[src/rtl/tdm_mux_8to1_rr_pkg.sv]
// Shared definitions for the 8-lane TDM mux/demux pair.
package tdm_mux_8to1_rr_pkg;
  localparam int N_CH   = 8;
  localparam int SEL_W  = 3;
  localparam int DATA_W = 8;

  typedef enum logic {
    ST_EMPTY = 1'b0,
    ST_FULL  = 1'b1
  } state_e;
endpackage

[src/rtl/tdm_mux_8to1_rr_arbiter.sv]
// Combinational round-robin arbiter: first requester at or after ptr wins.
module rr_arbiter_8 (
  input  logic [7:0] req,
  input  logic [2:0] ptr,
  input  logic       en,
  output logic [7:0] gnt_onehot,
  output logic [2:0] gnt_idx,
  output logic       gnt_any
);
  logic [2:0] idx;

  always_comb begin
    gnt_onehot = '0;
    gnt_idx    = '0;
    gnt_any    = 1'b0;
    idx        = '0;
    // 3-bit index arithmetic wraps the search past lane 7 back to lane 0
    for (int i = 0; i < 8; i++) begin
      idx = ptr + 3'(i);
      if (en && !gnt_any && req[idx]) begin
        gnt_any         = 1'b1;
        gnt_idx         = idx;
        gnt_onehot[idx] = 1'b1;
      end
    end
  end
endmodule

[src/rtl/tdm_mux_8to1_rr.sv]
// Round-robin 8:1 merge of valid/ready lanes into one registered, channel-tagged stream.
module tdm_mux_8to1_rr
  import tdm_mux_8to1_rr_pkg::*;
#(
  parameter int N_CH_P   = N_CH,
  parameter int SEL_W_P  = SEL_W,
  parameter int DATA_W_P = DATA_W
) (
  input  logic                       clk,
  input  logic                       rst_n,
  input  logic [N_CH_P*DATA_W_P-1:0] in_data,
  input  logic [N_CH_P-1:0]          in_valid,
  output logic [N_CH_P-1:0]          in_ready,
  output logic [DATA_W_P-1:0]        out_data,
  output logic [SEL_W_P-1:0]         out_sel,
  output logic                       out_valid,
  input  logic                       out_ready,
  output logic [15:0]                grant_cnt
);
  state_e            state, state_nxt;
  logic [SEL_W_P-1:0] ptr;
  logic              load;
  logic [N_CH_P-1:0] gnt_onehot;
  logic [SEL_W_P-1:0] gnt_idx;
  logic              gnt_any;

  assign out_valid = (state == ST_FULL);
  assign load      = (state == ST_EMPTY) || (out_valid && out_ready);

  // rst_n gate keeps in_ready low while reset is held (state reads EMPTY then)
  rr_arbiter_8 u_arb (
    .req       (in_valid),
    .ptr       (ptr),
    .en        (load && rst_n),
    .gnt_onehot(gnt_onehot),
    .gnt_idx   (gnt_idx),
    .gnt_any   (gnt_any)
  );

  assign in_ready = gnt_onehot;

  always_comb begin
    state_nxt = state;
    if (load) state_nxt = gnt_any ? ST_FULL : ST_EMPTY;
  end

  always_ff @(posedge clk or negedge rst_n) begin
    if (!rst_n) begin
      state     <= ST_EMPTY;
      ptr       <= '0;
      out_data  <= '0;
      out_sel   <= '0;
      grant_cnt <= '0;
    end else begin
      state <= state_nxt;
      if (gnt_any) begin
        out_data  <= in_data[gnt_idx*DATA_W_P +: DATA_W_P];
        out_sel   <= gnt_idx;
        ptr       <= gnt_idx + SEL_W_P'(1);
        grant_cnt <= grant_cnt + 16'd1;
      end
    end
  end
endmodule

[config.mk]
export PLATFORM = asap7
export DESIGN_NAME = tdm_mux_8to1_rr
export DESIGN_NICKNAME = d
export VERILOG_FILES = /design/src/rtl/tdm_mux_8to1_rr_pkg.sv /design/src/rtl/tdm_mux_8to1_rr_arbiter.sv /design/src/rtl/tdm_mux_8to1_rr.sv
export SDC_FILE = /design/constraint.sdc
export NUM_CORES = 1
export LEC_CHECK = 0
export BUFFER_PORTS_ARGS = -buffer_cell BUFx4_ASAP7_75t_R
export CORE_MARGIN = 1.5
export CORE_UTILIZATION = 60
export CORNER = TC
export CTS_CLUSTER_SIZE = 25
export DETAILED_ROUTE_END_ITERATION = 12
export PLACE_DENSITY = 0.95
export SLEW_MARGIN = 20
export SYNTH_ARGS = -nofsm -noshare
export SYNTH_HDL_FRONTEND = slang
export SYNTH_HIERARCHICAL = 1
export SYNTH_MINIMUM_KEEP_SIZE = 0
export SYNTH_SLANG_ARGS = --single-unit
[constraint.sdc]
# times in ps, capacitances in fF
create_clock -name clk -period 940 [get_ports clk]
set_input_delay 0 -clock clk [delete_from_list [all_inputs] [get_ports clk]]
set_output_delay 0 -clock clk [all_outputs]
set_load 1 [all_outputs]
[asap7_excerpts/config.mk]
# Some lines of asap7/config.mk
# A value set with ?= is a default, which the design's own settings replace.
export DONT_USE_CELLS          = *x1p*_ASAP7* *xp*_ASAP7*
export DONT_USE_CELLS          += SDF* ICG*
export MIN_ROUTING_LAYER       ?= M2
export MIN_CLK_ROUTING_LAYER   ?= M4
export MAX_ROUTING_LAYER       ?= M7
[asap7_excerpts/tech.lef]
# Some lines of asap7/lef/asap7_tech_1x_201209.lef
LAYER M2
  TYPE ROUTING ;
  DIRECTION HORIZONTAL ;
  WIDTH 0.018 ;
  PITCH 0.045 0.036 ;
END M2
LAYER M3
  TYPE ROUTING ;
  DIRECTION VERTICAL ;
  PITCH 0.036 ;
  WIDTH 0.018 ;
END M3
LAYER M4
  TYPE ROUTING ;
  DIRECTION HORIZONTAL ;
  PITCH 0.048 ;
  WIDTH 0.024 ;
END M4
LAYER M5
  TYPE ROUTING ;
  DIRECTION VERTICAL ;
  PITCH 0.048 ;
  WIDTH 0.024 ;
END M5
LAYER M6
  TYPE ROUTING ;
  DIRECTION HORIZONTAL ;
  PITCH 0.064 ;
  WIDTH 0.032 ;
END M6
LAYER M7
  TYPE ROUTING ;
  DIRECTION VERTICAL ;
  PITCH 0.064 ;
  WIDTH 0.032 ;
  TYPE ROUTING ;
  DIRECTION VERTICAL ;
END M7
# Some lines of asap7/lef/asap7sc7p5t_28_R_1x_220121a.lef
SITE asap7sc7p5t
  CLASS CORE ;
  SIZE 0.054 BY 0.270 ;
END asap7sc7p5t
[asap7_excerpts/setRC.tcl]
# Some lines of asap7/setRC.tcl
# kohm/um and fF/um, for estimates until the routed wires are extracted.
set_layer_rc -layer M2 -resistance 4.62311E-02 -capacitance 1.84542E-01
set_layer_rc -layer M3 -resistance 3.63251E-02 -capacitance 1.53955E-01
set_layer_rc -layer M4 -resistance 2.03083E-02 -capacitance 1.89434E-01
set_layer_rc -layer M5 -resistance 1.93005E-02 -capacitance 1.71593E-01
set_layer_rc -layer M6 -resistance 1.18619E-02 -capacitance 1.76146E-01
set_layer_rc -layer M7 -resistance 1.25311E-02 -capacitance 1.47030E-01
set_wire_rc -signal -resistance 3.23151E-02 -capacitance 1.73323E-01
set_wire_rc -clock -resistance 5.13971E-02 -capacitance 1.44549E-01
[asap7_excerpts/cells.lib]
/* An excerpt, not the whole library; the values are those that the flow read. It holds, for a
   selection of cell families, the type with the most total area after synthesis of run 1. It also
   covers part of the worst setup path after synthesis of run 1. Some of that path's arcs have their
   delay table, in full. The other tables are samples, cut to their first index points. All files
   have the units and conditions of the first. Everything else is left out. */
/* asap7/lib/NLDM/asap7sc7p5t_AO_RVT_TT_nldm_211120.lib.gz */
library (asap7sc7p5t_AO_RVT_TT_nldm_211120) {
  delay_model : table_lookup;
  capacitive_load_unit (1,ff);
  leakage_power_unit : "1pW";
  time_unit : "1ps";
  voltage_unit : "1V";
  input_threshold_pct_fall : 50;
  input_threshold_pct_rise : 50;
  nom_temperature : 25;
  nom_voltage : 0.7;
  output_threshold_pct_fall : 50;
  output_threshold_pct_rise : 50;
  slew_lower_threshold_pct_fall : 10;
  slew_lower_threshold_pct_rise : 10;
  slew_upper_threshold_pct_fall : 90;
  slew_upper_threshold_pct_rise : 90;
  operating_conditions (PVT_0P7V_25C) {
    process : 1;
    temperature : 25;
    voltage : 0.7;
  }
  cell (AO211x2_ASAP7_75t_R) {
    area : 0.23328;
    leakage_power () {
      value : 187.765;
    }
    pin (Y) {
      direction : output;
      function : "(A1 * A2) + (B) + (C)";
    }
    pin (A1) {
      direction : input;
      capacitance : 0.904652;
    }
    pin (A2) {
      direction : input;
      capacitance : 0.85239;
    }
    pin (B) {
      direction : input;
      capacitance : 0.820134;
    }
    pin (C) {
      direction : input;
      capacitance : 0.859869;
    }
  }
}
/* asap7/lib/NLDM/asap7sc7p5t_INVBUF_RVT_TT_nldm_220122.lib.gz */
library (asap7sc7p5t_INVBUF_RVT_TT_nldm_211120) {
  lu_table_template (delay_template_7x7_x1) {
    variable_1 : input_net_transition;
    variable_2 : total_output_net_capacitance;
  }
  cell (BUFx2_ASAP7_75t_R) {
    area : 0.0729;
    pin (Y) {
      direction : output;
      function : "A";
      timing () {
        related_pin : "A";
        timing_sense : positive_unate;
        timing_type : combinational;
        cell_fall (delay_template_7x7_x1) {
          index_1 ("5, 10, 20, 40, 80, 160, 320");
          index_2 ("1.44, 2.88, 5.76, 11.52, 23.04, 46.08, 92.16");
          values ( \
            "18.469, 21.5177, 26.7805, 36.4587, 55.2937, 92.8053, 167.651", \
            "20.1543, 23.2247, 28.4881, 38.1668, 57.0363, 94.5265, 169.396", \
            "23.8343, 26.8191, 32.0155, 41.7962, 60.6564, 98.2173, 173.081", \
            "30.2713, 33.4216, 38.7057, 48.4234, 67.1997, 104.667, 179.54", \
            "39.1506, 42.5447, 48.1008, 57.9234, 76.8625, 114.324, 189.127", \
            "51.4428, 55.2048, 61.1634, 71.2342, 90.1515, 127.804, 202.553", \
            "67.8243, 72.1925, 78.8022, 89.4095, 108.375, 145.638, 220.33" \
          );
        }
      }
    }
    pin (A) {
      direction : input;
      capacitance : 0.534279;
    }
  }
  cell (INVx1_ASAP7_75t_R) {
    area : 0.04374;
    leakage_power () {
      value : 51.1588;
    }
    pin (Y) {
      direction : output;
      function : "!A";
      timing () {
        related_pin : "A";
        timing_sense : negative_unate;
        timing_type : combinational;
        cell_rise (delay_template_7x7_x1) {
          index_1 ("5, 10, 20, 40, 80, 160, 320");
          index_2 ("0.72, 1.44, 2.88, 5.76, 11.52, 23.04, 46.08");
          values ( \
            "6.90715, 9.84125, 15.5755, 26.9756, 49.6911, 95.0852, 185.841", \
            "8.69936, 11.6159, 17.3129, 28.738, 51.4415, 96.774, 187.526", \
            "11.5932, 15.2686, 21.1646, 32.4575, 55.0418, 100.506, 191.151", \
            "15.6899, 20.6986, 28.2361, 39.9619, 62.513, 107.798, 198.791", \
            "21.0838, 28.1233, 38.7407, 54.3196, 77.9532, 123.03, 213.516", \
            "28.5652, 38.3047, 53.061, 74.7708, 106.1, 154.007, 243.749", \
            "38.8422, 52.0426, 72.259, 102.852, 146.785, 210.057, 305.864" \
          );
        }
      }
    }
    pin (A) {
      direction : input;
      capacitance : 0.619928;
    }
  }
}
/* asap7/lib/NLDM/asap7sc7p5t_OA_RVT_TT_nldm_211120.lib.gz */
library (asap7sc7p5t_OA_RVT_TT_nldm_211120) {
  cell (OA211x2_ASAP7_75t_R) {
    area : 0.11664;
    leakage_power () {
      value : 158.446;
    }
    pin (Y) {
      direction : output;
      function : "(A1 * B * C) + (A2 * B * C)";
    }
    pin (A1) {
      direction : input;
      capacitance : 0.488092;
    }
    pin (A2) {
      direction : input;
      capacitance : 0.516908;
    }
    pin (B) {
      direction : input;
      capacitance : 0.393812;
    }
    pin (C) {
      direction : input;
      capacitance : 0.404454;
    }
  }
}
/* asap7/lib/NLDM/asap7sc7p5t_SEQ_RVT_TT_nldm_220123.lib */
library (asap7sc7p5t_SEQ_RVT_TT_nldm_220123) {
  power_lut_template (passive_power_template_7x1) {
    variable_1 : input_transition_time;
  }
  cell (DFFASRHQNx1_ASAP7_75t_R) {
    area : 0.37908;
    leakage_power () {
      value : 288.555;
    }
    pin (QN) {
      direction : output;
      function : "IQN";
    }
    pin (CLK) {
      direction : input;
      capacitance : 0.462899;
      internal_power () {
        when : "(!D * !RESETN * !SETN * !QN)";
        rise_power (passive_power_template_7x1) {
          index_1 ("5, 10");
          values ( \
            "0.267014, 0.264108" \
          );
        }
      }
    }
    pin (D) {
      direction : input;
      capacitance : 0.561679;
    }
    pin (RESETN) {
      direction : input;
      capacitance : 0.73979;
    }
    pin (SETN) {
      direction : input;
      capacitance : 1.07945;
    }
    ff (IQN,IQNN) {
      clear : "!SETN";
      clocked_on : "CLK";
      next_state : "!D";
      preset : "!RESETN";
    }
  }
}
/* asap7/lib/NLDM/asap7sc7p5t_SIMPLE_RVT_TT_nldm_211120.lib.gz */
library (asap7sc7p5t_SIMPLE_RVT_TT_nldm_211120) {
  lu_table_template (delay_template_7x7_x1) {
    variable_1 : input_net_transition;
    variable_2 : total_output_net_capacitance;
  }
  cell (NAND2x1_ASAP7_75t_R) {
    area : 0.08748;
    leakage_power () {
      value : 91.2355;
    }
    pin (Y) {
      direction : output;
      function : "(!A) + (!B)";
      timing () {
        related_pin : "A";
        timing_sense : negative_unate;
        timing_type : combinational;
        cell_fall (delay_template_7x7_x1) {
          index_1 ("5, 10, 20, 40, 80, 160, 320");
          index_2 ("0.72, 1.44, 2.88, 5.76, 11.52, 23.04, 46.08");
          values ( \
            "7.47976, 9.5856, 13.7298, 21.9732, 38.4309, 71.3278, 137.124", \
            "8.81233, 10.9406, 15.108, 23.3538, 39.8414, 72.7334, 138.525", \
            "10.6367, 13.1409, 17.5877, 25.8649, 42.3261, 75.2554, 141.041", \
            "13.2224, 16.3091, 21.5071, 30.6774, 47.2905, 80.2345, 145.816", \
            "16.2852, 20.5129, 27.1652, 38.1793, 56.6533, 89.7456, 155.222", \
            "19.0939, 25.0875, 34.4201, 48.9438, 71.4605, 108.493, 174.931", \
            "19.7212, 28.5903, 42.0332, 62.3251, 92.2146, 137.981, 212.166" \
          );
        }
      }
    }
    pin (A) {
      direction : input;
      capacitance : 0.990183;
    }
    pin (B) {
      direction : input;
      capacitance : 0.990331;
    }
  }
}
# Yosys cells after proc, flatten, opt, wreduce, memory -nomap -nowiden

Index checks and enable logic that the tools add are counted.
Widths: inputs -> output; s select.

Bits in read-only memories: 0
Memory bits (writable): 0
Bits in latches: 0
Memories: 0
Bits in registers: 31

Magnitude comparators: 16
Multiply operators: 0
$add $sub $neg: 9
Div/mod/pow operators: 0
Reduce and logical (&&, ||, !) cells: 33
Bitwise logic cells: 8
Mux-type cells: 57
Equality and inequality tests: 0
Shifts and indexed selects: 1

Operators with widths:

| operator              | number |
|---|---|
| $mux 8                | 8 |
| $shiftx 64x7->8       | 1 |
| $or 8x8->8            | 7 |
| $lt 3x4->1 const B    | 8 |
| $logic_and 1x1->1     | 25 |
| $mux 1                | 25 |
| $bmux 1 s3            | 8 |
| $demux 1 s3           | 8 |
| $ge 3x1->1 const B    | 8 |
| $mux 3                | 8 |
| $add 16x1->16 const B | 1 |
| $add 3x3->3 const B   | 4 |
| $logic_not 1->1       | 7 |
| $add 3x1->3 const B   | 2 |
| $add 3x2->3 const B   | 2 |
| $logic_or 1x1->1      | 1 |
| $not 1->1             | 1 |

# Depth between registers and ports, before layout

Gate-level depths: netlist of run 1.

Depth after elaboration: 34
Mapped depth: 18

# Hierarchy

The synthesis of run 1 kept the hierarchy.

By module, submodules not included:

| module          | area each (sq um) | cells an instance | times used |
|---|---|---|---|
| tdm_mux_8to1_rr | 31.245            | 252               | 1 |
| rr_arbiter_8    | 28.504            | 250               | 1 |

# Least setup slack after synthesis of run 1

Ideal clock, no wire load.

Path type: reg2reg
Start point: reg ptr[1]
End point: reg out_data[0]
Data arrival time: 522.0 ps
Cell stages (with the launch flop): 19
Path buffers: 7
Slack: 397.1 ps
Period minus slack after synthesis: 542.9 ps
Cells stage by stage: DFFASRHQNx1 INVx1 BUFx6f BUFx12f NAND2x1 OA211x2 OA33x2 AND3x1 BUFx3 BUFx6f AO32x1 AO221x1 AO211x2 BUFx2 BUFx2 BUFx2 OA211x2 NOR2x1 OA222x2

Longest elaborated chain between the ends: 33

RTL lines:

| element                                                              | RTL line                      | source |
|---|---|---|
| from (decl)                                                          | tdm_mux_8to1_rr.sv:21         | `logic [SEL_W_P-1:0] ptr;` |
| from (signal assigned)                                               | tdm_mux_8to1_rr.sv:59         | `ptr <= gnt_idx + SEL_W_P'(1);` |
| parallel branches: the longest is 31 deep, another holds $add 3x1->3 | n/a                           |  |
| $mux 3 (*)                                                           | tdm_mux_8to1_rr_arbiter.sv:20 | `if (en && !gnt_any && req[idx]) begin` |
| via gnt_idx[1]                                                       | tdm_mux_8to1_rr.sv:24         | `logic [SEL_W_P-1:0] gnt_idx;` |
| $shiftx 64x7->8 (*)                                                  | tdm_mux_8to1_rr.sv:57         | `out_data <= in_data[gnt_idx*DATA_W_P +: DATA_W_P];` |
| to (signal assigned)                                                 | tdm_mux_8to1_rr.sv:57         |  |
| to (decl)                                                            | tdm_mux_8to1_rr.sv:14         | `output logic [DATA_W_P-1:0] out_data,` |

Mark *: on every way through the listed nets, which the timed path passes. The select of a mux whose other input is x is not followed.
A chain may end at the register's enable or synchronous reset.

# Final worst setup path of run 1

Start point: reg ptr[0]
End point: reg out_data[0]

Same word-level chain as after synthesis.

# Use of the excerpt's cells after synthesis of run 1

Instances and area:

| library cell     | number | total area (sq um) |
|---|---|---|
| DFFASRHQNx1      | 31     | 11.751 |
| OA211x2          | 44     | 5.132 |
| NAND2x1          | 54     | 4.724 |
| AO211x2          | 16     | 3.732 |
| INVx1            | 75     | 3.280 |
| BUFx2            | 25     | 1.822 |
| other types (37) | 257    | 29.306 |
| total            | 502    | 59.749 |

# Worst setup path after synthesis of run 1, arc by arc

Ideal clock, no wire load.

Path type: reg2reg
Clock arrival at the launching flip-flop: 0.0 ps

Arcs:

| library cell | pins      | edges        | input slew (ps) | load capacitance (fF) | arc delay (ps) | output arrival (ps) |
|---|---|---|---|---|---|---|
| DFFASRHQNx1  | CLK -> QN | rise -> fall | 0.0             | 0.62                  | 49.8           | 49.8 |
| INVx1        | A -> Y    | fall -> rise | 20.3            | 1.75                  | 16.6           | 66.4 |
| BUFx6f       | A -> Y    | rise -> rise | 20.3            | 9.31                  | 24.8           | 91.2 |
| BUFx12f      | A -> Y    | rise -> rise | 18.0            | 7.18                  | 20.2           | 111.4 |
| NAND2x1      | A -> Y    | rise -> fall | 10.7            | 0.78                  | 9.1            | 120.5 |
| OA211x2      | B -> Y    | fall -> fall | 8.6             | 1.07                  | 35.3           | 155.8 |
| OA33x2       | A2 -> Y   | fall -> fall | 14.3            | 2.82                  | 46.8           | 202.6 |
| AND3x1       | A -> Y    | fall -> fall | 22.0            | 0.63                  | 19.1           | 221.7 |
| BUFx3        | A -> Y    | fall -> fall | 7.9             | 5.47                  | 23.2           | 245.0 |
| BUFx6f       | A -> Y    | fall -> fall | 16.9            | 6.50                  | 22.8           | 267.8 |
| AO32x1       | B2 -> Y   | fall -> fall | 12.2            | 0.48                  | 29.6           | 297.4 |
| AO221x1      | C -> Y    | fall -> fall | 10.4            | 0.82                  | 31.2           | 328.6 |
| AO211x2      | B -> Y    | fall -> fall | 13.0            | 0.53                  | 23.5           | 352.1 |
| BUFx2        | A -> Y    | fall -> fall | 7.8             | 2.67                  | 22.0           | 374.2 |
| BUFx2        | A -> Y    | fall -> fall | 13.7            | 8.70                  | 34.7           | 408.9 |
| BUFx2        | A -> Y    | fall -> fall | 33.3            | 4.88                  | 34.8           | 443.7 |
| OA211x2      | A1 -> Y   | fall -> fall | 21.3            | 1.00                  | 34.4           | 478.1 |
| NOR2x1       | A -> Y    | fall -> rise | 14.1            | 0.50                  | 11.1           | 489.2 |
| OA222x2      | B2 -> Y   | rise -> rise | 11.1            | 0.56                  | 32.8           | 522.0 |

Data arrival time: 522.0 ps
Required time: 919.1 ps
Slack: 397.1 ps

==> key figures, run 1 <==
Setup path
  • Data arrival at the endpoint of the critical path: between 700 and 800 ps
  • Slowest CP cell: AND3x1
  • Crit Reg-Reg Startpoint: ptr[0]$_DFFE_PN0P_
  • Most common cell type on the critical path: AND3x1
  • Critical path, cell by cell: INVx1 > BUFx3 > AND3x1 > OR3x1 > OA33x2 > AND3x1 > AND3x1 > OR4x1 > OA21x2 > INVx1 > OA211x2 > NOR2x1 > OA222x2
  • Type of the worst setup path: reg -> reg
  • Required time at the worst-slack endpoint: a little under 1000 ps
  • Crit start category: flop
  • Worst stage delay on the critical path: 75 ps
  • Maximum fanout encountered on the critical timing path: 23
  • Worst setup startpoint: ptr[0]$_DFFE_PN0P_
  • Type of element capturing the critical path: flop

Die
  • Area enclosed by the die boundary: about 170 um^2
  • Placeable core region: approximately 97 um^2
  • Number of ports placed on the die boundary: 111
  • Initial core utilization: 0.6187
  • Number of placement rows: 36
  • Chip width: approximately 13 um
  • Die Ht: 12.98 um

Synth
  • Mapped Area: 59.75 um^2
  • Number of warnings printed during yosys synthesis: 33
  • Share of synthesized area occupied by flip-flops and latches: 0.1967
  • Share of synthesized registers carrying an async set or reset: 1.000
  • Total of flip-flops plus latches after synthesis: 31
  • Prevailing post-synth register cell: DFFASRHQNx1
  • Cells after Synth: 502
  • Mean cell area of the mapped netlist: ~0.12 um^2
  • Count of unique library cells instantiated by Yosys: 43

Status
  • Result of the run: finished, final reports clean

Global route
  • Gr ovfl total: 0
  • Via count of the first global-routing pass: 4932
  • Pin count of the biggest net entering global routing: 37
  • Global-route wire length before repair: approximately 2400 um
  • Total GRT Usage: 0.1095

Timing
  • Accumulated negative setup slack: 0 ps
  • Worst Clk Skew: around 4.7 ps
  • Normalized max-slew margin: 0.4413
  • Unrepaired setup endpoints after global routing: false
  • Transition time at the pin with the least slew margin: between 150 and 200 ps
  • Fmax: ~1400 MHz
  • Final hold viol count: 0
  • Setup-failing EPs final: 0
  • Final count of pins violating max slew: 0
  • Min cycle time layout: ~720 ps
  • Crit share post-route: 0.7669

Clock tree
  • Worst skew pair latency: 52 ps
  • Clock buffers created by TritonCTS: 5
  • Count of clock tree sinks: 31
  • Clock transition at the registers of the reported paths: around 32 ps
  • Root buffer cell: BUFx2
  • TritonCTS clock tree: done
  • Maximum root-to-sink buffer count: 2
  • H-tree levels: 2

Final layout
  • Area of combinational cells with multiple inputs: between 40 and 50 um^2
  • Number of fill cells in the layout: 459
  • Antenna cells: 0
  • Number of nets in the finished design: approximately 700
  • Register area: about 12 um^2
  • Area growth from synthesis to layout: 21.77%
  • Share of layout cells above drive strength 1: 0.4591

Drt
  • DR DRC count: 0
  • Post-detailed-route via-to-cell ratio: 7.812
  • Wire length after detailed routing: roughly 1600 um
  • 1st-pass router iterations: 4
  • Post-detailed-route wirelength per cell: ~2.3 um
  • Number of design-rule violations left by the first detailed-router iteration: 162
  • Number of vias after detailed routing: between 5000 and 6000
  • Routed Antenna Nets: 0

Placement
  • I/O Buffers: 110
  • Final weighted congestion in routability-driven placement: between 0.5 and 0.6
  • Detailed placement HPWL: ~1200 um

Worst hold path
  • Class of the most critical hold timing path: in -> async

Job
  • Number of max-cap violations: 0
## layout make-up
type                            instances  area share
Tap cell                               72     0.02886
Sequential cell                        31      0.1615
Inverter                               77     0.04669
Tie cell                               31     0.01864
Multi-Input combinational cell        354      0.5613
Timing Repair Buffer                  122      0.1749
Clock inverter                          2    0.002004
Clock buffer                            6    0.006012
## cell usage after synthesis, drive strengths merged (5+ instances only)
master	count	area, um^2
XNOR2	15	2.464
AOI211	5	0.8748
NAND2	54	4.724
AND2	31	2.712
BUF	39	3.718
OR4	13	1.356
OA222	8	1.400
AO21	15	1.312
AO211	16	3.732
AO221	10	1.458
INV	77	3.397
NOR2	21	1.837
AND5	8	0.9331
OR2	8	0.6998
OA211	44	5.132
OR3	17	1.487
AND4	9	0.9185
AND3	24	2.129
DFFASRHQN	31	11.75
OR5	5	0.5832
OA21	17	1.735
## logic make-up (layout without fill, tap and decap cells)
| group | count (synthesis) | in the layout | share of synthesized area |
|---|---|---|---|
| compound gates | 140 | 140 | 0.3272 |
| xor+xnor | 16 | 16 | 0.04392 |
| buf+inv | 116 | 207 | 0.1191 |
| flops | 31 | 31 | 0.1967 |
| other cells | 1 | 31 | 0.0007321 |
| simple gates | 198 | 198 | 0.3123 |
## what timing repair did
item	CTS	global route
gates resized for setup	0	0
hold buffers	5	0
endpoints found under the hold margin	32	0
setup buffers	0	0
## layer usage
metal | vias to the layer above | wire length (um) | global-route usage
M1 | 2011 | - | -
M2 | 2814 | 479 | 0.2389
M3 | 538 | 794 | 0.2375
M4 | 66 | 237 | 0.02454
M5 | 0 | 66 | 0.02792
M6 | 0 | 0 | 0
M7 | - | 0 | 0
## registers in the layout (all words and copies together), names as in the netlist
| register | flops |
|---|---|
| ptr | 3 |
| out_data | 8 |
| out_sel | 3 |
| out_valid | 1 |
| grant_cnt | 16 |
## through the flow
stage | hold WS [ps] | cells | instance area (um^2) | utilization | setup slack, ps
2_1_floorplan | -21.16 | 532 | 61.06 | - | 397.1
3_3_place_gp | 18.18 | 678 | 70.93 | 0.7345 | 155.1
3_5_place_dp | 18.05 | 680 | 71.51 | 0.7405 | 163.4
4_1_cts | 8.748 | 693 | 72.46 | 0.7503 | 160.9
5_1_grt | 9.767 | 695 | 72.75 | 0.7533 | 199.7
6_report | 6.861 | 695 | 72.75 | 0.7533 | 219.1
## worst max-delay path, delay by kind of cell (launching register included)
family | cells | cell delay (ps)
AO/OA/AOI/OAI | 4 | 179
buffers and inverters | 3 | 182
flip-flops | 1 | 60
AND/OR/NAND/NOR | 6 | 269
## placed cells by master (no fill, tap or decap), types with 11 or more instances in the layout
| cell type | instances |
|---|---|
| AND2x2 | 31 |
| AND3x1 | 22 |
| AO211x2 | 16 |
| AO21x1 | 15 |
| BUFx2 | 11 |
| BUFx4 | 110 |
| DFFASRHQNx1 | 31 |
| INVx1 | 75 |
| NAND2x1 | 54 |
| NOR2x1 | 21 |
| OA211x2 | 44 |
| OA21x2 | 17 |
| OR3x1 | 17 |
| OR4x1 | 11 |
| TIEHIx1 | 31 |
| XNOR2x2 | 11 |
## path summary, 6_finish.rpt
| check | to | slack (ps) | cells after the start |
|---|---|---|---|
| worst max-delay path | out_data[0]$_DFFE_PN0P_ | 219 | 13 |
| worst min-delay path | grant_cnt[12]$_DFFE_PN0P_ | 7 | 3 |
| worst max register to register | out_data[0]$_DFFE_PN0P_ | 219 | 13 |
| worst min register to register | out_sel[0]$_DFFE_PN0P_ | 56 | 1 |
| max in group asynchronous | out_data[6]$_DFFE_PN0P_ | 899 | 3 |
| min in group clk | out_valid$_DFFE_PN0P_ | 13 | 5 |
Power of run 1 is left out: the tool's default activity adds up to more than one toggle a clock period on the data nets, which glitch-free logic cannot reach.
==> run 2: changes to the inputs <==
- ABC_AREA: unset -> 1
- CORE_UTILIZATION: 60 -> 57
- PLACE_DENSITY: 0.95 -> 0.92
- clock period: 940 -> 700 ps (I/O delays scaled with it)
==> run 2 against run 1 <==
Net effect: clock-buffer cell count rose by 2; largest cell class unchanged; sequential share of layout area decreased by 1.4 points; register-to-register slack lost 190 ps; die area rose by 10%; setup slack got worse by 190 ps; global-route usage is 0.52 points lower; non-clock buffer count is 31 higher; critical endpoint is now out_data[6]$_DFFE_PN0P_; sequential cell count is the same; area after synthesis up 7.4%.
==> key figures, run 2 <==
Status
  • Result of the run: finished, final reports clean (unchanged)

Synth
  • Most used standard cell by instance count after synthesis: NAND2x1 (was INVx1)
  • Share of synthesized area occupied by flip-flops and latches: 0.1831 (was 0.1967)
  • Total of flip-flops plus latches after synthesis: 31 (unchanged)
  • Cells taking the most area after synthesis: DFFASRHQNx1 18%, NAND2x1 11%, NOR2x1 10% (was DFFASRHQNx1 20%, OA211x2 8.6%, NAND2x1 7.9%)
  • Cells after Synth: 539 (was 502)
  • Share of synthesized registers carrying an async set or reset: 1.000 (unchanged)
  • Prevailing post-synth register cell: DFFASRHQNx1 (unchanged)
  • Mapped Area: 64.18 um^2 (was 59.75 um^2)
  • List of most frequent post-synthesis cells: 79 x NAND2x1, 73 x NOR2x1, 54 x INVx1, 46 x OAI21x1, 32 x AND2x2 (was 75 x INVx1, 54 x NAND2x1, 44 x OA211x2, 31 x AND2x2, 31 x DFFASRHQNx1)
  • Leading area contributor after synthesis: DFFASRHQNx1 (unchanged)
  • Mean cell area of the mapped netlist: 0.1191 um^2 (was 0.1190 um^2)
  • Count of unique library cells instantiated by Yosys: 33 (was 43)
  • Area share of the largest cell type after synthesis: 0.1831 (was 0.1967)
  • Number of warnings printed during yosys synthesis: 33 (unchanged)

Placement
  • Post-placement cell area: 76.56 um^2 (was 71.51 um^2)
  • I/O Buffers: 110 (unchanged)
  • Detailed placement HPWL: 1293 um (was 1249 um)
  • Final weighted congestion in routability-driven placement: 0.5441 (was 0.5766)

Clock tree
  • Count of clock tree sinks: 31 (unchanged)
  • TritonCTS clock tree: done (unchanged)
  • H-tree levels: 2 (unchanged)
  • Number of setup buffers added after CTS: 0 (unchanged)
  • Worst skew pair latency: 51 ps (was 52 ps)
  • Maximum root-to-sink buffer count: 2 (unchanged)
  • Root buffer cell: BUFx2 (unchanged)
  • Clock buffers created by TritonCTS: 5 (unchanged)
  • Clock transition at the registers of the reported paths: 30 ps (was 32 ps)

Job
  • Number of max-cap violations: 0 (unchanged)

Timing
  • Min cycle time layout: 672.9 ps (was 720.9 ps)
  • Normalized max-slew margin: 0.5509 (was 0.4413)
  • Transition time at the pin with the least slew margin: 143.7 ps (was 178.8 ps)
  • Final count of pins violating max slew: 0 (unchanged)
  • Unrepaired setup endpoints after global routing: false (unchanged)
  • Accumulated negative setup slack: 0 ps (unchanged)
  • Worst Clk Skew: 5.283 ps (was 4.665 ps)
  • Hold slack: 1.828 ps (was 6.861 ps)
  • Final hold viol count: 0 (unchanged)
  • Setup-failing EPs final: 0 (unchanged)
  • Fmax: 1486 MHz (was 1387 MHz)
  • Crit share post-route: 0.9613 (was 0.7669)

Final layout
  • Area growth from synthesis to layout: 24.47% (was 21.77%)
  • Most frequent standard cell in the layout excluding fill and tap cells: BUFx4 (unchanged)
  • Largest regs: grant_cnt (16), out_data (8) (unchanged)
  • Max reg flops: 16 (unchanged)
  • Antenna cells: 0 (unchanged)
  • Largest register by flop count: grant_cnt (unchanged)
  • Leading cell types in the layout, fill and taps excluded: 110 x BUFx4, 79 x NAND2x1, 73 x NOR2x1 (was 110 x BUFx4, 75 x INVx1, 54 x NAND2x1)
  • Number of nets in the finished design: 778 (was 697)
  • Fin area: 79.88 um^2 (was 72.75 um^2)
  • Share of layout cells above drive strength 1: 0.3864 (was 0.4591)

Setup path
  • Type of element capturing the critical path: flop (unchanged)
  • Critical path, cell by cell: INVx1 > INVx3 > NOR2x1 > NOR2x1 > OAI21x1 > INVx1 > OAI21x1 > NAND3x2 > NOR3x2 > NAND3x2 > NOR2x2 > NAND2x1 > AOI21x1 > BUFx3 > NOR2x2 > AO22x1 > BUFx2 > OAI21x1 > BUFx2 > NAND3x1 > BUFx2 (was INVx1 > BUFx3 > AND3x1 > OR3x1 > OA33x2 > AND3x1 > AND3x1 > OR4x1 > OA21x2 > INVx1 > OA211x2 > NOR2x1 > OA222x2)
  • Required time at the worst-slack endpoint: 739 ps (was 973 ps)
  • Crit start category: flop (unchanged)
  • Number of buffers and inverters on the critical path: 7 (was 3)
  • Top delay family on crit path: simple AND/OR/NAND/NOR gates (unchanged)
  • Data arrival at the endpoint of the critical path: 712 ps (was 754 ps)
  • Worst stage delay on the critical path: 62 ps (was 75 ps)
  • Type of the worst setup path: reg -> reg (unchanged)
  • Slowest CP cell: DFFASRHQNx1 (was AND3x1)
  • Maximum fanout encountered on the critical timing path: 16 (was 23)

Worst hold path
  • Class of the most critical hold timing path: in -> reg (was in -> async)

Global route
  • Via count of the first global-routing pass: 5154 (was 4932)
  • Global-route wire length before repair: 2515 um (was 2420 um)
  • Total GRT Usage: 0.1044 (was 0.1095)
  • Pin count of the biggest net entering global routing: 32 (was 37)
  • Gr ovfl total: 0 (unchanged)

Die
  • Placeable core region: 108.6 um^2 (was 96.58 um^2)
  • Chip width: 13.61 um (was 12.98 um)
  • Initial core utilization: 0.5910 (was 0.6187)
  • Die Ht: 13.61 um (was 12.98 um)
  • Number of placement rows: 38 (was 36)
  • Number of ports placed on the die boundary: 111 (unchanged)
  • Area enclosed by the die boundary: 185.3 um^2 (was 168.5 um^2)

Drt
  • Number of vias after detailed routing: 5331 (was 5429)
  • Post-detailed-route wirelength per cell: 2.062 um (was 2.268 um)
  • Number of design-rule violations left by the first detailed-router iteration: 88 (was 162)
  • Routed Antenna Nets: 0 (unchanged)
  • M3 layer wire length in the routed design: 821 um (was 794 um)
  • 1st-pass router iterations: 4 (unchanged)
  • DR DRC count: 0 (unchanged)
  • Wire length on M2: 501 um (was 479 um)
  • Wire length after detailed routing: 1608 um (was 1576 um)
  • Post-detailed-route via-to-cell ratio: 6.835 (was 7.812)
  • M4 Wirelength: 166 um (was 237 um)
run 2: changes by cell type in the layout (fill, tap and decap cells not counted), moves of 13 or more:
cell	before	now
AO211x2	16	0
AO22x1	1	16
AOI21x1	3	26
BUFx2	11	40
INVx1	75	52
NAND2x1	54	79
NAND3x1	4	30
NOR2x1	21	73
OA211x2	44	0
OA21x2	17	30
OAI21x1	4	46
XOR2x2	1	16
run 2: cell families after synthesis:
logic type	count (synthesis)	synth area share
XOR/XNOR	18	0.04498
AO/OA/AOI/OAI	128	0.2272
AND/OR/NAND/NOR	268	0.4450
flip-flops	31	0.1831
buffers and inverters	93	0.09905
other	1	0.0006815
run 2: repair_timing:
action | in CTS | in global routing
endpoints found under the hold margin | 40 | 2
endpoints found under the setup margin | 0 | 8
gates resized for setup | 0 | 4
hold buffers | 31 | 3
run 2: path summary, 6_finish.rpt:
path	start	end	slack, ps	depth (start not counted)
max	ptr[2]$_DFFE_PN0P_	out_data[6]$_DFFE_PN0P_	27	21
min reg2reg	out_sel[0]$_DFFE_PN0P_	out_sel[0]$_DFFE_PN0P_	57	1
min	in_data[53]	out_data[5]$_DFFE_PN0P_	2	4
min in group asynchronous	rst_n	grant_cnt[4]$_DFFE_PN0P_	8	3
max in group asynchronous	rst_n	grant_cnt[2]$_DFFE_PN0P_	658	3
max reg2reg	ptr[2]$_DFFE_PN0P_	out_data[6]$_DFFE_PN0P_	27	21
run 2: final cells by class:
class	count	area (um^2)
fillers	491	28.71
inverters	67	3.251
repair buffers	153	14.49
clock buffers	8	0.7873
flip-flops and latches	31	11.75
multi-input cells	414	46.03
tie cells	31	1.356
well taps	76	2.216
run 2: per-stage QoR:
step           setup WS [ps]  cells  utilization
2_1_floorplan          167.0    569            -
3_3_place_gp           65.36    738       0.7050
3_5_place_dp           48.44    738       0.7050
4_1_cts                9.922    777       0.7331
5_1_grt                5.994    780       0.7356
6_report               27.07    780       0.7356
run 2: routing by layer:
| layer | part of all wire | GRT usage | up-vias |
|---|---|---|---|
| M7 | 0 | 0 | - |
| M6 | 0 | 0 | 4 |
| M5 | 0.073 | 0.03603 | 4 |
| M4 | 0.10 | 0.02122 | 86 |
| M3 | 0.51 | 0.2258 | 385 |
| M2 | 0.31 | 0.2217 | 2809 |
| M1 | - | - | 2043 |
run 2: worst register-to-register path: cells and delay by family, from the launching register on:
kind / cells / stage delay [ps]
AND/OR/NAND/NOR: 9 / 258
buffers and inverters: 7 / 224
AO/OA/AOI/OAI: 5 / 116
flip-flops: 1 / 62
Power of run 2 is left out for the same reason.
==> run 3: changes to the inputs <==
==> constraint.sdc (replaced) <==
# times in ps, capacitances in fF
create_clock -name clk -period 700 [get_ports clk]
set_input_delay 105 -clock clk [delete_from_list [all_inputs] [get_ports clk]]
set_output_delay 105 -clock clk [all_outputs]
set_load 1 [all_outputs]
==> run 3 against run 2 <==
Net effect: clock skew fell by 0.37 ps; fmax grew 0.63%; cell area shrank 3.0%; critical path type is now reg -> out; first-iteration DRC count is 28% lower; setup slack improved by 4.2 ps; critical endpoint is now in_ready[5]; register-to-register slack improved by 5 ps; largest cell class unchanged; routed wire length down 8.1%; global-route usage is 0.75 points lower; hold slack improved by 56 ps; sequential cell count is the same; clock-buffer cell count shrank 1; sequential share of layout area grew 0.46 points.
==> key figures, run 3 (synthesis results as in run 2) <==
Clock tree
  • Worst skew pair latency: 51 ps (about the same)
  • Clock transition at the registers of the reported paths: 32 ps (was 30 ps)
  • Number of setup buffers added after CTS: 0 (unchanged)
  • Maximum root-to-sink buffer count: 2 (unchanged)
  • H-tree levels: 2 (unchanged)
  • Count of clock tree sinks: 31 (unchanged)
  • Root buffer cell: BUFx2 (unchanged)
  • Count of hold buffers inserted by post-cts repair: 0 (was 31)
  • TritonCTS clock tree: done (unchanged)
  • Clock buffers created by TritonCTS: 5 (unchanged)

Global route
  • Gr ovfl total: 0 (unchanged)
  • Global-route wire length before repair: 2339 um (was 2515 um)
  • Via count of the first global-routing pass: 4869 (was 5154)
  • Total GRT Usage: 0.09691 (was 0.1044)
  • Pin count of the biggest net entering global routing: 32 (unchanged)

Die
  • Initial core utilization: 0.5910 (unchanged)
  • Placeable core region: 108.6 um^2 (unchanged)
  • Area enclosed by the die boundary: 185.3 um^2 (unchanged)
  • Number of placement rows: 38 (unchanged)
  • Chip width: 13.61 um (unchanged)
  • Number of ports placed on the die boundary: 111 (unchanged)
  • Die Ht: 13.61 um (unchanged)

Timing
  • Setup WS post-layout: 31.29 ps (was 27.07 ps)
  • Hold slack: 57.65 ps (was 1.828 ps)
  • Unrepaired setup endpoints after global routing: false (unchanged)
  • Min cycle time layout: 668.7 ps (was 672.9 ps)
  • Normalized max-slew margin: 0.5873 (was 0.5509)
  • Transition time at the pin with the least slew margin: 132.1 ps (was 143.7 ps)
  • Final hold viol count: 0 (unchanged)
  • Crit share post-route: 0.9553 (was 0.9613)
  • Final count of pins violating max slew: 0 (unchanged)
  • Setup-failing EPs final: 0 (unchanged)
  • Worst Clk Skew: 4.911 ps (was 5.283 ps)
  • Accumulated negative setup slack: 0 ps (unchanged)
  • Fmax: 1495 MHz (was 1486 MHz)

Drt
  • Number of vias after detailed routing: 5035 (was 5331)
  • Wire length after detailed routing: 1478 um (was 1608 um)
  • Post-detailed-route wirelength per cell: 1.981 um (was 2.062 um)
  • DR DRC count: 0 (unchanged)
  • Routed Antenna Nets: 0 (unchanged)
  • 1st-pass router iterations: 4 (unchanged)
  • Number of design-rule violations left by the first detailed-router iteration: 63 (was 88)
  • Post-detailed-route via-to-cell ratio: 6.749 (was 6.835)

Placement
  • Detailed placement HPWL: 1254 um (was 1293 um)
  • I/O Buffers: 110 (unchanged)
  • Final weighted congestion in routability-driven placement: 0.5480 (was 0.5441)
  • Worst Setup Slack post-DPL: 30.15 ps (was 48.44 ps)

Final layout
  • Max reg flops: 16 (unchanged)
  • Largest register by flop count: grant_cnt (unchanged)
  • Number of nets in the finished design: 744 (was 778)
  • Antenna cells: 0 (unchanged)
  • Share of layout cells above drive strength 1: 0.3522 (was 0.3864)
  • Area growth from synthesis to layout: 20.67% (was 24.47%)
  • Leading cell types in the layout, fill and taps excluded: 110 x BUFx4, 79 x NAND2x1, 73 x NOR2x1 (unchanged)
  • Largest regs: grant_cnt (16), out_data (8) (unchanged)
  • Number of fill cells in the layout: 516 (was 491)
  • Most frequent standard cell in the layout excluding fill and tap cells: BUFx4 (unchanged)

Worst hold path
  • Hold Crit Depth: 1 (was 4)
  • Class of the most critical hold timing path: reg -> reg (was in -> reg)
  • Beginning of the worst hold path: out_sel[0]$_DFFE_PN0P_ (was in_data[53])
  • Endpoint, Worst Hold: out_sel[0]$_DFFE_PN0P_ (was out_data[5]$_DFFE_PN0P_)

Status
  • Result of the run: finished, final reports clean (unchanged)

Setup path
  • R2R setup slack: 32 ps (was 27 ps)
  • Crit Reg-Reg Startpoint: ptr[1]$_DFFE_PN0P_ (was ptr[2]$_DFFE_PN0P_)
  • Terminus of the critical flop-to-flop path: grant_cnt[14]$_DFFE_PN0P_ (was out_data[6]$_DFFE_PN0P_)
  • Required time at the worst-slack endpoint: 595 ps (was 739 ps)
  • Maximum fanout encountered on the critical timing path: 12 (was 16)
  • Crit start category: flop (unchanged)
  • Data arrival at the endpoint of the critical path: 564 ps (was 712 ps)
  • Type of the worst setup path: reg -> out (was reg -> reg)
  • Length in cells of the worst reg-to-reg path: 16 (was 21)
  • Type of element capturing the critical path: output pin (was flop)

Job
  • Number of max-cap violations: 0 (unchanged)
## run 3: changes by cell type in the layout (fill, tap and decap cells not counted), sizes merged
cell,before,now
BUF,161,126
INV,67,68
## run 3: repair_timing
| item | CTS | global route |
|---|---|---|
| hold endpoints to repair | 0 | 0 |
| endpoints found under the setup margin | 0 | 8 |
| gates resized for setup | 0 | 1 |
## run 3: worst max-delay path by stage
stage / from / to / slack (ps) / cells past startpoint
5_1_grt: ptr[1]$_DFFE_PN0P_ / in_ready[7] / 11 / 14
3_5_place_dp: ptr[1]$_DFFE_PN0P_ / grant_cnt[14]$_DFFE_PN0P_ / 30 / 16
2_1_floorplan: rst_n / out_data[6]$_DFFE_PN0P_ / 140 / 19
4_1_cts: ptr[1]$_DFFE_PN0P_ / in_ready[5] / 21 / 14
6_report: ptr[1]$_DFFE_PN0P_ / in_ready[5] / 31 / 14
3_3_place_gp: ptr[1]$_DFFE_PN0P_ / grant_cnt[14]$_DFFE_PN0P_ / 51 / 16
## run 3: routing by layer
metal,routed length [um],share of wire,global-route usage,vias to the layer above
M4,146,0.099,0.01906,94
M1,-,-,-,1973
M7,0,0,0,-
M3,714,0.48,0.1980,351
M2,498,0.34,0.2165,2617
M5,117,0.079,0.03781,0
M6,0,0,0,0
## run 3: layout make-up
type	instances	area (um^2)	share of cell area
inverters	67	3.208	0.04142
tie cells	31	1.356	0.01751
clock inverters	1	0.07290	0.0009413
clock buffers	7	0.7436	0.009601
repair buffers	119	12.07	0.1559
flip-flops and latches	31	11.75	0.1517
multi-input cells	414	46.03	0.5943
well taps	76	2.216	0.02861
## run 3: per-stage QoR
step,std cells,area [um^2],utilization
floorplan,569,65.49,-
finish,746,77.45,0.7132
detailed placement,738,76.62,0.7056
global route,746,77.45,0.7132
global placement,738,76.62,0.7056
CTS,746,77.43,0.7131
## run 3: worst max-delay path: stages, from the launching register on
cell and delay [ps]:
DFFASRHQNx1 69, INVx1 51, BUFx3 44, XOR2x2 43, NAND2x1 24, AO21x1 24, NAND3x1 29, INVx3 45
NOR3x2 32, NAND3x2 28, BUFx3 42, NOR3x1 22, NOR2x1 17, NAND2x1 9, BUFx4 26
Power of run 3 is left out for the same reason.
